`config.mk`:
```
export PLATFORM = asap7
export DESIGN_NAME = deco_rr_arbiter_flat
export DESIGN_NICKNAME = d
export VERILOG_FILES = /design/src/rtl/deco_rr_arbiter_if.sv /design/src/rtl/deco_rr_arbiter.sv /design/src/flat_wrapper.sv
export SDC_FILE = /design/constraint.sdc
export NUM_CORES = 1
export LEC_CHECK = 0
export BUFFER_PORTS_ARGS = -buffer_cell BUFx2_ASAP7_75t_R
export CORE_MARGIN = 1
export CORE_UTILIZATION = 29
export CORNER = BC
export DETAILED_ROUTE_END_ITERATION = 10
export SLEW_MARGIN = 40
export SYNTH_ARGS = -nofsm -noshare
export SYNTH_HDL_FRONTEND = slang
export SYNTH_SLANG_ARGS = --single-unit
```
`constraint.sdc`:
```
# times in ps, capacitances in fF
create_clock -name clk -period 295 [get_ports clk]
set_input_delay 14.75 -clock clk [delete_from_list [all_inputs] [get_ports clk]]
set_output_delay 14.75 -clock clk [all_outputs]
set_load 5 [all_outputs]
```
`src/rtl/deco_rr_arbiter_if.sv`:
```
// Bus between the requesters and deco_rr_arbiter.
// The requester side drives req/done. The arbiter side drives the decoder select/enable,
// the one-hot grant, busy and timeout.
interface deco_rr_arbiter_if;
  logic [7:0] req;
  logic [7:0] done;
  logic [2:0] grant_idx;
  logic       grant_en_n;
  logic [7:0] grant_oh;
  logic       busy;
  logic       timeout;

  modport master (
    output req,
    output done,
    input  grant_idx,
    input  grant_en_n,
    input  grant_oh,
    input  busy,
    input  timeout
  );

  modport slave (
    input  req,
    input  done,
    output grant_idx,
    output grant_en_n,
    output grant_oh,
    output busy,
    output timeout
  );
endinterface

```
`src/rtl/deco_rr_arbiter.sv`:
```
// deco_rr_arbiter: round-robin arbiter for one 8-way decoded resource.
// It drives the 3-to-8 decoder through grant_idx (A[2:0]) and grant_en_n (active-low enable).
// It also provides a registered one-hot grant for local use.
// Optional build macro: ARB_WATCHDOG_EN adds a hold counter that revokes a grant held MAX_HOLD cycles.
//
// state   | meaning
// --------+-----------------------------------------------------------
// S_IDLE  | no owner; pick the next requester after ptr on any request
// S_GRANT | owner holds the decoder until done/req drop (or watchdog)
// S_GAP   | one dead turnaround cycle, decoder disabled, busy still high
module deco_rr_arbiter #(
  parameter int MAX_HOLD  = 16,
  parameter int RESET_PTR = 7
) (
  input logic             clk,
  input logic             reset,
  deco_rr_arbiter_if.slave bus
);

  typedef enum logic [1:0] {
    S_IDLE  = 2'd0,
    S_GRANT = 2'd1,
    S_GAP   = 2'd2
  } state_t;

  state_t     state_q, state_d;
  logic [2:0] ptr_q, ptr_d;
  logic [2:0] idx_q, idx_d;
  logic       en_n_q, en_n_d;
  logic [7:0] oh_q, oh_d;
  logic       busy_q, busy_d;
  logic       timeout_q, timeout_d;

  logic [2:0] pick;
  logic [2:0] cand;
  logic       pick_vld;
  logic       owner_rel;
  logic       wd_hit;

  if (MAX_HOLD < 2) begin : g_max_hold_chk
    $error("deco_rr_arbiter: MAX_HOLD must be >= 2");
  end

  // Round-robin search: first requester at (ptr+1) upward, wrapping back to ptr itself last.
  always_comb begin
    pick     = '0;
    pick_vld = 1'b0;
    cand     = '0;
    for (int i = 1; i <= 8; i++) begin
      cand = ptr_q + 3'(i);
      if (!pick_vld && bus.req[cand]) begin
        pick     = cand;
        pick_vld = 1'b1;
      end
    end
  end

  // Only the current owner's done/req bits can end its grant; every other bit is ignored.
  assign owner_rel = bus.done[idx_q] | ~bus.req[idx_q];

`ifdef ARB_WATCHDOG_EN
  localparam int HOLD_W = $clog2(MAX_HOLD + 1);

  logic [HOLD_W-1:0] hold_cnt_q, hold_cnt_d;

  // Last permitted GRANT cycle: releasing at this edge gives exactly MAX_HOLD cycles of grant.
  assign wd_hit = (state_q == S_GRANT) && (hold_cnt_q == HOLD_W'(MAX_HOLD - 1));

  // Hold counter: counts GRANT cycles, saturates, clears whenever GRANT is left.
  always_comb begin
    hold_cnt_d = '0;
    if (state_q == S_GRANT && state_d == S_GRANT) begin
      hold_cnt_d = (hold_cnt_q == HOLD_W'(MAX_HOLD)) ? hold_cnt_q : hold_cnt_q + HOLD_W'(1);
    end
  end

  // Hold counter register.
  always_ff @(posedge clk or posedge reset) begin
    if (reset) begin
      hold_cnt_q <= '0;
    end else begin
      hold_cnt_q <= hold_cnt_d;
    end
  end
`else
  assign wd_hit = 1'b0;
`endif

  // Next-state and registered-output computation; a done on the limit cycle counts as normal release.
  always_comb begin
    state_d   = state_q;
    ptr_d     = ptr_q;
    idx_d     = idx_q;
    en_n_d    = en_n_q;
    oh_d      = oh_q;
    timeout_d = 1'b0;
    case (state_q)
      S_IDLE: begin
        if (pick_vld) begin
          idx_d   = pick;
          oh_d    = 8'h01 << pick;
          en_n_d  = 1'b0;
          state_d = S_GRANT;
        end
      end
      S_GRANT: begin
        if (owner_rel || wd_hit) begin
          en_n_d    = 1'b1;
          oh_d      = '0;
          ptr_d     = idx_q;
          timeout_d = wd_hit & ~owner_rel;
          state_d   = S_GAP;
        end
      end
      S_GAP: begin
        state_d = S_IDLE;
      end
      default: begin
        state_d = S_IDLE;
        en_n_d  = 1'b1;
        oh_d    = '0;
      end
    endcase
    busy_d = (state_d != S_IDLE);
  end

  // State and output registers; reset drops any grant immediately.
  always_ff @(posedge clk or posedge reset) begin
    if (reset) begin
      state_q   <= S_IDLE;
      ptr_q     <= 3'(RESET_PTR);
      idx_q     <= '0;
      en_n_q    <= 1'b1;
      oh_q      <= '0;
      busy_q    <= 1'b0;
      timeout_q <= 1'b0;
    end else begin
      state_q   <= state_d;
      ptr_q     <= ptr_d;
      idx_q     <= idx_d;
      en_n_q    <= en_n_d;
      oh_q      <= oh_d;
      busy_q    <= busy_d;
      timeout_q <= timeout_d;
    end
  end

  assign bus.grant_idx  = idx_q;
  assign bus.grant_en_n = en_n_q;
  assign bus.grant_oh   = oh_q;
  assign bus.busy       = busy_q;
  assign bus.timeout    = timeout_q;

endmodule

```
`src/flat_wrapper.sv`:
```
// flat-port wrapper written by rule: the top's interface ports become plain ports
module deco_rr_arbiter_flat 
#(
  parameter int MAX_HOLD  = 16,
  parameter int RESET_PTR = 7
)
  (clk, reset, bus_req, bus_done, bus_grant_idx, bus_grant_en_n, bus_grant_oh, bus_busy, bus_timeout);
  deco_rr_arbiter_if bus_i ();
  input logic clk;
  input logic reset;
  input wire logic [$bits(bus_i.req)-1:0] bus_req;
  input wire logic [$bits(bus_i.done)-1:0] bus_done;
  output wire logic [$bits(bus_i.grant_idx)-1:0] bus_grant_idx;
  output wire logic [$bits(bus_i.grant_en_n)-1:0] bus_grant_en_n;
  output wire logic [$bits(bus_i.grant_oh)-1:0] bus_grant_oh;
  output wire logic [$bits(bus_i.busy)-1:0] bus_busy;
  output wire logic [$bits(bus_i.timeout)-1:0] bus_timeout;
  assign bus_i.req = bus_req;
  assign bus_i.done = bus_done;
  assign bus_grant_idx = bus_i.grant_idx;
  assign bus_grant_en_n = bus_i.grant_en_n;
  assign bus_grant_oh = bus_i.grant_oh;
  assign bus_busy = bus_i.busy;
  assign bus_timeout = bus_i.timeout;
  deco_rr_arbiter #(.MAX_HOLD(MAX_HOLD), .RESET_PTR(RESET_PTR)) u_core (.clk(clk), .reset(reset), .bus(bus_i));
endmodule
```
==> impl_metrics.tcl, run 1 <==
set metrics [dict create \
    run_status "completed" \
    detailed_route_iter0_violations 50 \
    areaGrowthSynthToFinish_pct 18.7 \
    globalRouteTotalUtil_pct 5.40 \
    seq_area_frac_synth_pct 25.3 \
    cts.root.buffer_cell "BUFx2" \
    total_cell_area_at_the_placement_stage_um2 31.6 \
    placement.io_buffers 30 \
    post-cts-setup-buffer-count 0 \
    clk_path_buf_depth 2 \
    via_count 2172 \
    cp_top_family "compound AO/OA/AOI/OAI gates" \
    numPlacedInstances 331 \
    wl_m2_um 252 \
    clk_latency_ps 33 \
    pin_count_of_the_biggest_net_entering_global_routing 28 \
    layout_setup_ws_ps 9.85 \
    clock-sinks 18 \
    timing.critical_path.buf_inv 2 \
    detail_route.wl_per_cell_um 1.79 \
    post_dr_vias_cell 6.48 \
    setup_violations 0 \
    synthesis.instances 217 \
    cp_slowest_stage_delay_ps 48 \
    drtPass1Iterations 3 \
    worst_ep_required_time_ps 317 \
    floorplan.rows 35 \
    cp-end-kind "flip-flop" \
    routed-wl-m4_um 51 \
    drc 0 \
    syn-cell-area_um2 26.9 \
    grt.overflow.total 0 \
    postSynthAreaPerCell_um2 0.124 \
    synth_warnings 1 \
    global_route_wire_length_before_repair_um 966 \
    place_worst_setup_slack_ps 10.7 \
    routed_wirelength_um 600 \
    relSlewSlack_pct 61.6 \
    die_area_um2 135 \
    timing_worst_setup_path_type "flip-flop to flip-flop" \
    worst_clock_skew_ps 2.21 \
    io_pins 32 \
    count_of_h_tree_levels_built_during_cts 1 \
    minimum_period_implied_by_the_final_worst_setup_slack_ps 285 \
    ant_nets 0 \
    post-route-period-util_pct 96.7 \
    drv_slew 0 \
    rsz0062_at_grt "no" \
    floorplan.initialDensity_pct 29.7 \
    layout-drive-gt1-share_pct 36.6 \
    core_footprint_um2 90.8 \
    chipWidth_um 11.6 \
    synth.lib_cells_used.distinct 40 \
    postSynth.asyncResetShare_pct 100 \
    diodes 0 \
    timing.hold.worst.class "input port to asynchronous set/reset pin" \
    fin_nets 284 \
    fillers 475 \
    layoutNonFillerInstCount 335 \
    crit_start_category "flip-flop" \
    clkTransAtPathRegs_ps 25 \
    place.detailed.hpwl_um 497 \
    cts_tree "built" \
    gp_routability_congestion 0.575 \
    synth_seq_cells 18 \
    routed-wl-m3_um 288 \
    die-height_um 11.6 \
    fmaxAchievable_mhz 3510 \
    cp_slowest_cell "DFFASRHQNx1" \
    setup-tns-final_ps 0 \
    fin_area_um2 32.0 \
    sequential_cell_area_um2 6.82 \
    crit_arrival_ps 307 \
    synth_flop_cell "DFFASRHQNx1" \
    cp_cell_sequence "INVx1 -> OA211x2 -> OR3x1 -> AND4x1 -> AND3x2 -> AO21x1 -> BUFx3 -> NAND2x1 -> OA21x2" \
    drv_cap 0 \
    first_global_vias 1998 \
    critPathMaxFanout 12 \
    number_of_hold_slack_violations_in_the_final_timing_report 0 \
    cts_inserted_buffers 3 \
    combined_area_of_the_multi_input_logic_cells_um2 18.0 \
    tightestPinTransition_ps 123 \
]
==> flip-flops by register name, summed over array words and instances, names as in the netlist <==
name                   cells
u_core.bus.grant_en_n      1
u_core.state_q             2
u_core.ptr_q               3
u_core.bus.grant_oh        8
u_core.bus.grant_idx       3
u_core.bus.busy            1
==> area by class of cell <==
class                      instances  share of cell area, %
tap                               70                   6.38
inverter                          25                   3.51
clock buffer                       4                   1.23
multi-input combinational        164                   56.4
tie                               19                   2.60
sequential                        18                   21.3
timing repair buffer              35                   8.57
==> logic make-up (layout without fill, tap and decap cells) <==
logic type	after synthesis	after routing	share of synthesized area, %
buffers and inverters	33	64	7.41
AND/OR/NAND/NOR	87	87	31.1
other	2	19	0.325
AO/OA/AOI/OAI	70	70	31.7
XOR/XNOR	7	7	4.17
flip-flops	18	18	25.3
==> per-layer routing <==
metal | track usage (%) | vias up | part of all wire [%]
M3 | 10.7 | 111 | 48
M2 | 12.9 | 1181 | 42
M1 | - | 868 | -
M7 | 0 | - | 0
M5 | 0.735 | 0 | 1.3
M4 | 1.83 | 12 | 8.5
M6 | 0 | 0 | 0
==> synth_stat cells, types with 2 or more instances <==
cell | count | area [µm²]
AND2x2 | 14 | 1.22
AND2x4 | 2 | 0.292
AND3x1 | 9 | 0.787
AND3x2 | 2 | 0.204
AND4x1 | 6 | 0.612
AO211x2 | 2 | 0.467
AO21x1 | 10 | 0.875
AO221x1 | 2 | 0.292
AO22x1 | 5 | 0.656
AO32x1 | 9 | 1.05
AOI211x1 | 2 | 0.350
AOI21x1 | 3 | 0.350
AOI22x1 | 3 | 0.437
BUFx2 | 3 | 0.219
BUFx3 | 3 | 0.262
DFFASRHQNx1 | 18 | 6.82
INVx1 | 24 | 1.05
NAND2x1 | 18 | 1.57
NAND3x1 | 2 | 0.321
NOR2x1 | 6 | 0.525
NOR3x1 | 4 | 0.642
OA211x2 | 14 | 1.63
OA21x2 | 10 | 1.02
OAI21x1 | 5 | 0.583
OR2x2 | 2 | 0.175
OR3x1 | 19 | 1.66
OR4x1 | 2 | 0.204
XNOR2x2 | 5 | 0.802
XOR2x2 | 2 | 0.321
==> worst paths after layout <==
| check | from | endpoint | slack [ps] | cells past startpoint |
|---|---|---|---|---|
| min | reset | u_core.bus.grant_oh[1] | 6 | 2 |
| min reg2reg | u_core.bus.grant_en_n | u_core.bus.grant_en_n | 41 | 1 |
| min in group clk | bus_done[7] | u_core.ptr_q[2] | 32 | 4 |
| max reg2reg | u_core.ptr_q[0] | u_core.bus.grant_idx[1] | 10 | 9 |
| max in group asynchronous | reset | u_core.ptr_q[1] | 239 | 2 |
| max | u_core.ptr_q[0] | u_core.bus.grant_idx[1] | 10 | 9 |
==> cells in the final DEF (no fill, tap or decap), drive strengths merged, types with 5 or more instances in the layout <==
cell | Yosys | routed
AO22 | 5 | 5
OA211 | 14 | 14
AND4 | 6 | 6
NOR2 | 7 | 7
INV | 25 | 25
AO32 | 9 | 9
BUF | 8 | 39
AO21 | 11 | 11
AND3 | 11 | 11
OAI21 | 5 | 5
DFFASRHQN | 18 | 18
TIEHI | 1 | 18
OR3 | 19 | 19
NAND2 | 18 | 18
AND2 | 16 | 16
XNOR2 | 5 | 5
OA21 | 10 | 10
==> through the flow <==
stage,utilization [%],hold slack (ps)
floorplan,-,26.5
global placement,34.8,39.6
detailed placement,34.8,40.1
CTS,35.2,6.19
global route,35.2,6.71
finish,35.2,6.23
==> repair_timing <==
| item | CTS | global route |
|---|---|---|
| setup endpoints to repair | 0 | 6 |
| gates resized for setup | 0 | 1 |
| hold buffers | 0 | 0 |
Power of run 1 is not shown: default switching activity piles up to over one toggle a cycle in this logic, so the estimate is an artifact.
==> run 2: changes to the inputs <==
ABC_AREA = 1   (was not set)
==> impl_metrics.tcl, run 2 <==
set metrics [dict create \
    largest_register_ff_count 8 \
    seq_area_frac_synth_pct 19.5 \
    syn-cell-area_um2 34.9 \
    core_footprint_um2 118 \
    cp-end-kind "flip-flop" \
    synth_flop_cell "DFFASRHQNx1" \
    drtPass1Iterations 2 \
    crit_arrival_ps 329 \
    post-synth-top-area-fraction_pct 19.5 \
    mostFrequentLayoutCells "NAND2x1 (48), INVx1 (44), BUFx3 (43), NOR2x1 (39), OAI21x1 (37)" \
    minimum_period_implied_by_the_final_worst_setup_slack_ps 295 \
    via_count 2696 \
    grt.overflow.total 0 \
    timing.critical_path.buf_inv 3 \
    setup_violations 0 \
    count_of_h_tree_levels_built_during_cts 1 \
    synthesis.instances 308 \
    worst_ep_required_time_ps 329 \
    rsz0062_at_grt "yes" \
    pin_count_of_the_biggest_net_entering_global_routing 19 \
    combined_area_of_the_multi_input_logic_cells_um2 25.7 \
    cp_top_family "simple AND/OR/NAND/NOR gates" \
    yosys.cell_count.top_type "NAND2x1" \
    r2r-start "u_core.ptr_q[0]" \
    synth_area_leader_cell "DFFASRHQNx1" \
    crit_start_category "flip-flop" \
    fmaxAchievable_mhz 3390 \
    floorplan.rows 40 \
    number_of_hold_slack_violations_in_the_final_timing_report 0 \
    layout-drive-gt1-share_pct 33.7 \
    io_pins 32 \
    rrSetupSlack_ps 0.1 \
    detail_route.wl_per_cell_um 1.49 \
    total_cell_area_at_the_placement_stage_um2 42.8 \
    cts.root.buffer_cell "BUFx4" \
    timing.hold.worst.class "input port to asynchronous set/reset pin" \
    wl_m2_um 287 \
    synth_warnings 1 \
    post_dr_vias_cell 5.64 \
    post_synth_main_area_contributors "DFFASRHQNx1 (20%), NAND2x1 (14%), OAI21x1 (12%)" \
    drc 0 \
    floorplan.initialDensity_pct 29.6 \
    sequential_cell_area_um2 6.82 \
    place.detailed.hpwl_um 628 \
    crit-reg2reg-capture "u_core.bus.grant_oh[2]" \
    run_status "completed" \
    clk_path_buf_depth 2 \
    routed_wirelength_um 711 \
    gp_routability_congestion 0.534 \
    fin_util_pct 38.6 \
    drv_slew 0 \
    cts_tree "built" \
    synth_seq_cells 18 \
    first_global_vias 2622 \
    clkTransAtPathRegs_ps 16 \
    die_area_um2 168 \
    cp_cell_sequence "BUFx6f -> BUFx6f -> NAND2x1 -> NAND2x1 -> NOR2x1 -> OAI21x1 -> NAND2x2 -> NOR2x2 -> NAND3x2 -> NOR2x2 -> NAND2x2 -> NOR2x2 -> NAND2x2 -> AOI21x1 -> BUFx6f -> OAI21x1 -> OAI21x1" \
    tightestPinTransition_ps 118 \
    layout.cells.most_common "NAND2x1" \
    global_route_wire_length_before_repair_um 1210 \
    cts_inserted_buffers 3 \
    ant_nets 0 \
    critPathMaxFanout 8 \
    globalRouteTotalUtil_pct 5.38 \
    fillers 621 \
    fin_area_um2 45.5 \
    placement.io_buffers 30 \
    clk_latency_ps 38 \
    reg2reg_depth 17 \
    routed-wl-m3_um 376 \
    cp_slowest_cell "DFFASRHQNx1" \
    fin_nets 417 \
    post-route-period-util_pct 100 \
    postSynthAreaPerCell_um2 0.113 \
    drv_cap 0 \
    areaGrowthSynthToFinish_pct 30.3 \
    synth.cells.most_frequent "NAND2x1 (55), INVx1 (47), NOR2x1 (44)" \
    synth.lib_cells_used.distinct 31 \
    diodes 0 \
    dr.max_layer_used "M5" \
    worst_clock_skew_ps 2.04 \
    detailed_route_iter0_violations 38 \
    die-height_um 13.0 \
    cp_slowest_stage_delay_ps 47 \
    chipWidth_um 13.0 \
    routed-wl-m4_um 35 \
    postSynth.asyncResetShare_pct 100 \
    timing_worst_setup_path_type "flip-flop to flip-flop" \
    relSlewSlack_pct 63.2 \
    clock-sinks 18 \
]
-- run 2: changes by cell type after synthesis, sizes merged, moves of 11 or more --
cell / previous run / this run
AND2: 16 / 4
AOI21: 3 / 17
INV: 25 / 48
NAND2: 18 / 59
NAND3: 2 / 13
NOR2: 7 / 48
OA211: 14 / 1
OAI21: 5 / 37
OR3: 19 / 6
-- run 2: worst max path at each step --
stage / from / end / slack (ps) / cells past startpoint
after floorplan: u_core.ptr_q[0] / u_core.bus.grant_oh[4] / -7 / 14
after global placement: u_core.ptr_q[0] / u_core.bus.grant_oh[6] / -7 / 16
after detailed placement: u_core.ptr_q[0] / u_core.bus.grant_oh[4] / -9 / 16
after CTS: u_core.ptr_q[0] / u_core.bus.grant_oh[7] / -2 / 15
after global routing: u_core.ptr_q[0] / u_core.bus.grant_oh[1] / -11 / 15
final: u_core.ptr_q[0] / u_core.bus.grant_oh[2] / 0.1 / 17
-- run 2: repair_timing --
| item | in CTS | in global routing |
|---|---|---|
| pin swaps | 18 | 17 |
| gates resized for setup | 17 | 11 |
| gates cloned | 1 | 0 |
| hold buffers | 0 | 0 |
| setup endpoints to repair | 11 | 12 |
| endpoints found under the hold margin | 0 | 0 |
| setup buffers | 7 | 3 |
-- run 2: per-stage QoR --
step                      hold slack (ps)  setup TNS (ps)  instances  setup slack [ps]
after floorplan                      26.5           -58.7        325             -7.38
after global placement               44.3           -47.0        464             -6.53
after detailed placement             45.1           -74.1        464             -9.49
after CTS                            3.70           -5.18        476             -1.52
after global routing                 5.01            -106        478             -11.1
final                                2.22               0        478             0.145
-- run 2: cells by family (layout without fill, tap and decap cells) --
group / Yosys count / in the layout / synth area share, %
AND/OR/NAND/NOR: 148 / 148 / 43.9
AO/OA/AOI/OAI: 74 / 74 / 23.9
other: 2 / 19 / 0.251
flip-flops: 18 / 18 / 19.5
buffers and inverters: 60 / 133 / 9.73
XOR/XNOR: 6 / 6 / 2.76
-- run 2: cell type report --
cell class | instances | area share (%)
tap | 80 | 5.13
tie | 19 | 1.83
sequential | 18 | 15.0
multi-input combinational | 228 | 56.5
inverter | 48 | 4.84
clock buffer | 4 | 1.06
timing repair buffer | 81 | 15.6
-- run 2: layer usage --
layer,up-vias,track usage [%]
M7,-,0
M6,0,0
M5,0,0.816
M4,12,1.01
M3,79,11.7
M2,1473,12.4
M1,1132,-
Power of run 2 is left out for the same reason.
==> run 3: changes to the inputs <==
CORE_MARGIN = not set   (was 1)
clock period = 305 ps   (was 295 ps; I/O delays follow)
==> impl_metrics.tcl, run 3 (synthesis gave the netlist of run 2 again) <==
set metrics [dict create \
    groute.layer.m4.usage_pct 1.03 \
    cts_tree "built" \
    drv_cap 0 \
    areaGrowthSynthToFinish_pct 25.4 \
    minimum_period_implied_by_the_final_worst_setup_slack_ps 300 \
    timing_worst_setup_path_type "flip-flop to flip-flop" \
    layout.cells.most_common "NAND2x1" \
    pin_count_of_the_biggest_net_entering_global_routing 19 \
    mostFrequentLayoutCells "NAND2x1 (51), INVx1 (46), NOR2x1 (42), OAI21x1 (37), BUFx3 (31)" \
    detailed_route_iter0_violations 57 \
    floorplan.initialDensity_pct 29.6 \
    drtPass1Iterations 3 \
    globalRouteTotalUtil_pct 5.04 \
    cts_inserted_buffers 3 \
    floorplan.rows 40 \
    global_route_wire_length_before_repair_um 1140 \
    worstSetupPathDepth 15 \
    gp_routability_congestion 0.525 \
    tightestPinTransition_ps 122 \
    worst_clock_skew_ps 2.14 \
    routed_wirelength_um 688 \
    largest_register_ff_count 8 \
    placement.io_buffers 30 \
    setup_violations 0 \
    rsz0062_at_grt "yes" \
    ant_nets 0 \
    ctsHoldBuffers 0 \
    fillers 620 \
    critPathMaxFanout 8 \
    numPlacedInstances 445 \
    sequential_cell_area_um2 6.82 \
    clock-sinks 18 \
    run_status "completed" \
    cp_cell_sequence "BUFx6f -> XNOR2x2 -> AOI21x1 -> OAI21x1 -> NAND2x2 -> NOR2x2 -> NAND3x2 -> NOR2x2 -> NAND2x2 -> NOR2x2 -> BUFx6f -> NAND3x1 -> NAND2x1 -> NAND2x1 -> OAI21x1" \
    r2r-start "u_core.ptr_q[0]" \
    place.detailed.hpwl_um 601 \
    detail_route.wl_per_cell_um 1.48 \
    grt_use_m2_pct 11.4 \
    rrSetupSlack_ps 5 \
    core_footprint_um2 118 \
    clk_latency_ps 38 \
    crit_start_category "flip-flop" \
    chipWidth_um 13.0 \
    cp_slowest_stage_delay_ps 48 \
    drv_slew 0 \
    io_pins 32 \
    layout-drive-gt1-share_pct 29.0 \
    cpMostUsedCell "NOR2x2" \
    grt_use_m3_pct 10.9 \
    busiest_layer "M2" \
    fin_nets 405 \
    fin_util_pct 37.2 \
    first_global_vias 2491 \
    relSlewSlack_pct 61.9 \
    post_dr_vias_cell 5.59 \
    via_count 2604 \
    clk_path_buf_depth 2 \
    layoutNonFillerInstCount 466 \
    timing.critical_path.buf_inv 2 \
    combined_area_of_the_multi_input_logic_cells_um2 25.1 \
    number_of_hold_slack_violations_in_the_final_timing_report 0 \
    crit-reg2reg-capture "u_core.bus.grant_oh[7]" \
    clkTransAtPathRegs_ps 16 \
    timing.hold.worst.class "input port to asynchronous set/reset pin" \
    diodes 0 \
    grt.overflow.total 0 \
    cp_slowest_cell "DFFASRHQNx1" \
    worst_ep_required_time_ps 339 \
    fmaxAchievable_mhz 3340 \
    die-height_um 13.0 \
    reg2reg_depth 15 \
    cp-end-kind "flip-flop" \
    cp_top_family "simple AND/OR/NAND/NOR gates" \
    post-route-period-util_pct 98.2 \
    drc 0 \
    crit_arrival_ps 333 \
    count_of_h_tree_levels_built_during_cts 1 \
    cts.root.buffer_cell "BUFx4" \
    die_area_um2 168 \
]
[run 3: cell types whose count changed in the layout (fill, tap and decap cells not counted), moves of 3 or more]
cell / previous run / this run
BUFx3: 43 / 31
NAND2x1: 48 / 51
NOR2x1: 39 / 42
NAND2x2: 11 / 8
NOR2x2: 9 / 6
[run 3: repair_timing]
item / 4_1_cts / 5_1_grt
pin swaps: 3 / 21
resized for setup: 1 / 12
hold endpoints to repair: 0 / 0
setup endpoints to repair: 8 / 12
setup buffers: 6 / 10
cloned: 0 / 1
[run 3: worst max path at each step]
stage                          from                endpoint  slack [ps]
finish              u_core.ptr_q[0]  u_core.bus.grant_oh[7]           5
global route        u_core.ptr_q[0]  u_core.bus.grant_oh[6]          -6
CTS                 u_core.ptr_q[0]  u_core.bus.grant_oh[6]        -0.1
detailed placement  u_core.ptr_q[0]  u_core.bus.grant_oh[6]          -2
global placement    u_core.ptr_q[0]  u_core.bus.grant_oh[7]           2
floorplan           u_core.ptr_q[0]  u_core.bus.grant_oh[4]           2
[run 3: per-layer routing]
layer,vias to the layer above,part of all wire (%),routed length (µm)
M1,1110,-,-
M2,1401,40,278
M3,80,51,353
M4,13,5.4,37
M5,0,2.6,18
M6,0,0,0
M7,-,0,0
[run 3: area by class of cell]
class                   instances  area share (%)
repair buffers                 69            13.9
multi-input cells             228            57.3
flip-flops and latches         18            15.6
well taps                      80            5.33
clock buffers                   4            1.10
tie cells                      19            1.90
inverters                      48            4.93
[run 3: stage by stage]
step	setup TNS (ps)	hold WS (ps)	instance area, µm²	setup WS, ps
2_1_floorplan	0	27.0	35.6	2.25
3_3_place_gp	0	44.3	41.1	2.31
3_5_place_dp	-8.33	44.7	41.1	-2.07
4_1_cts	-0.144	4.21	42.2	-0.144
5_1_grt	-36.4	5.44	43.8	-5.91
6_report	0	3.44	43.8	5.46
Power of run 3 is left out for the same reason.
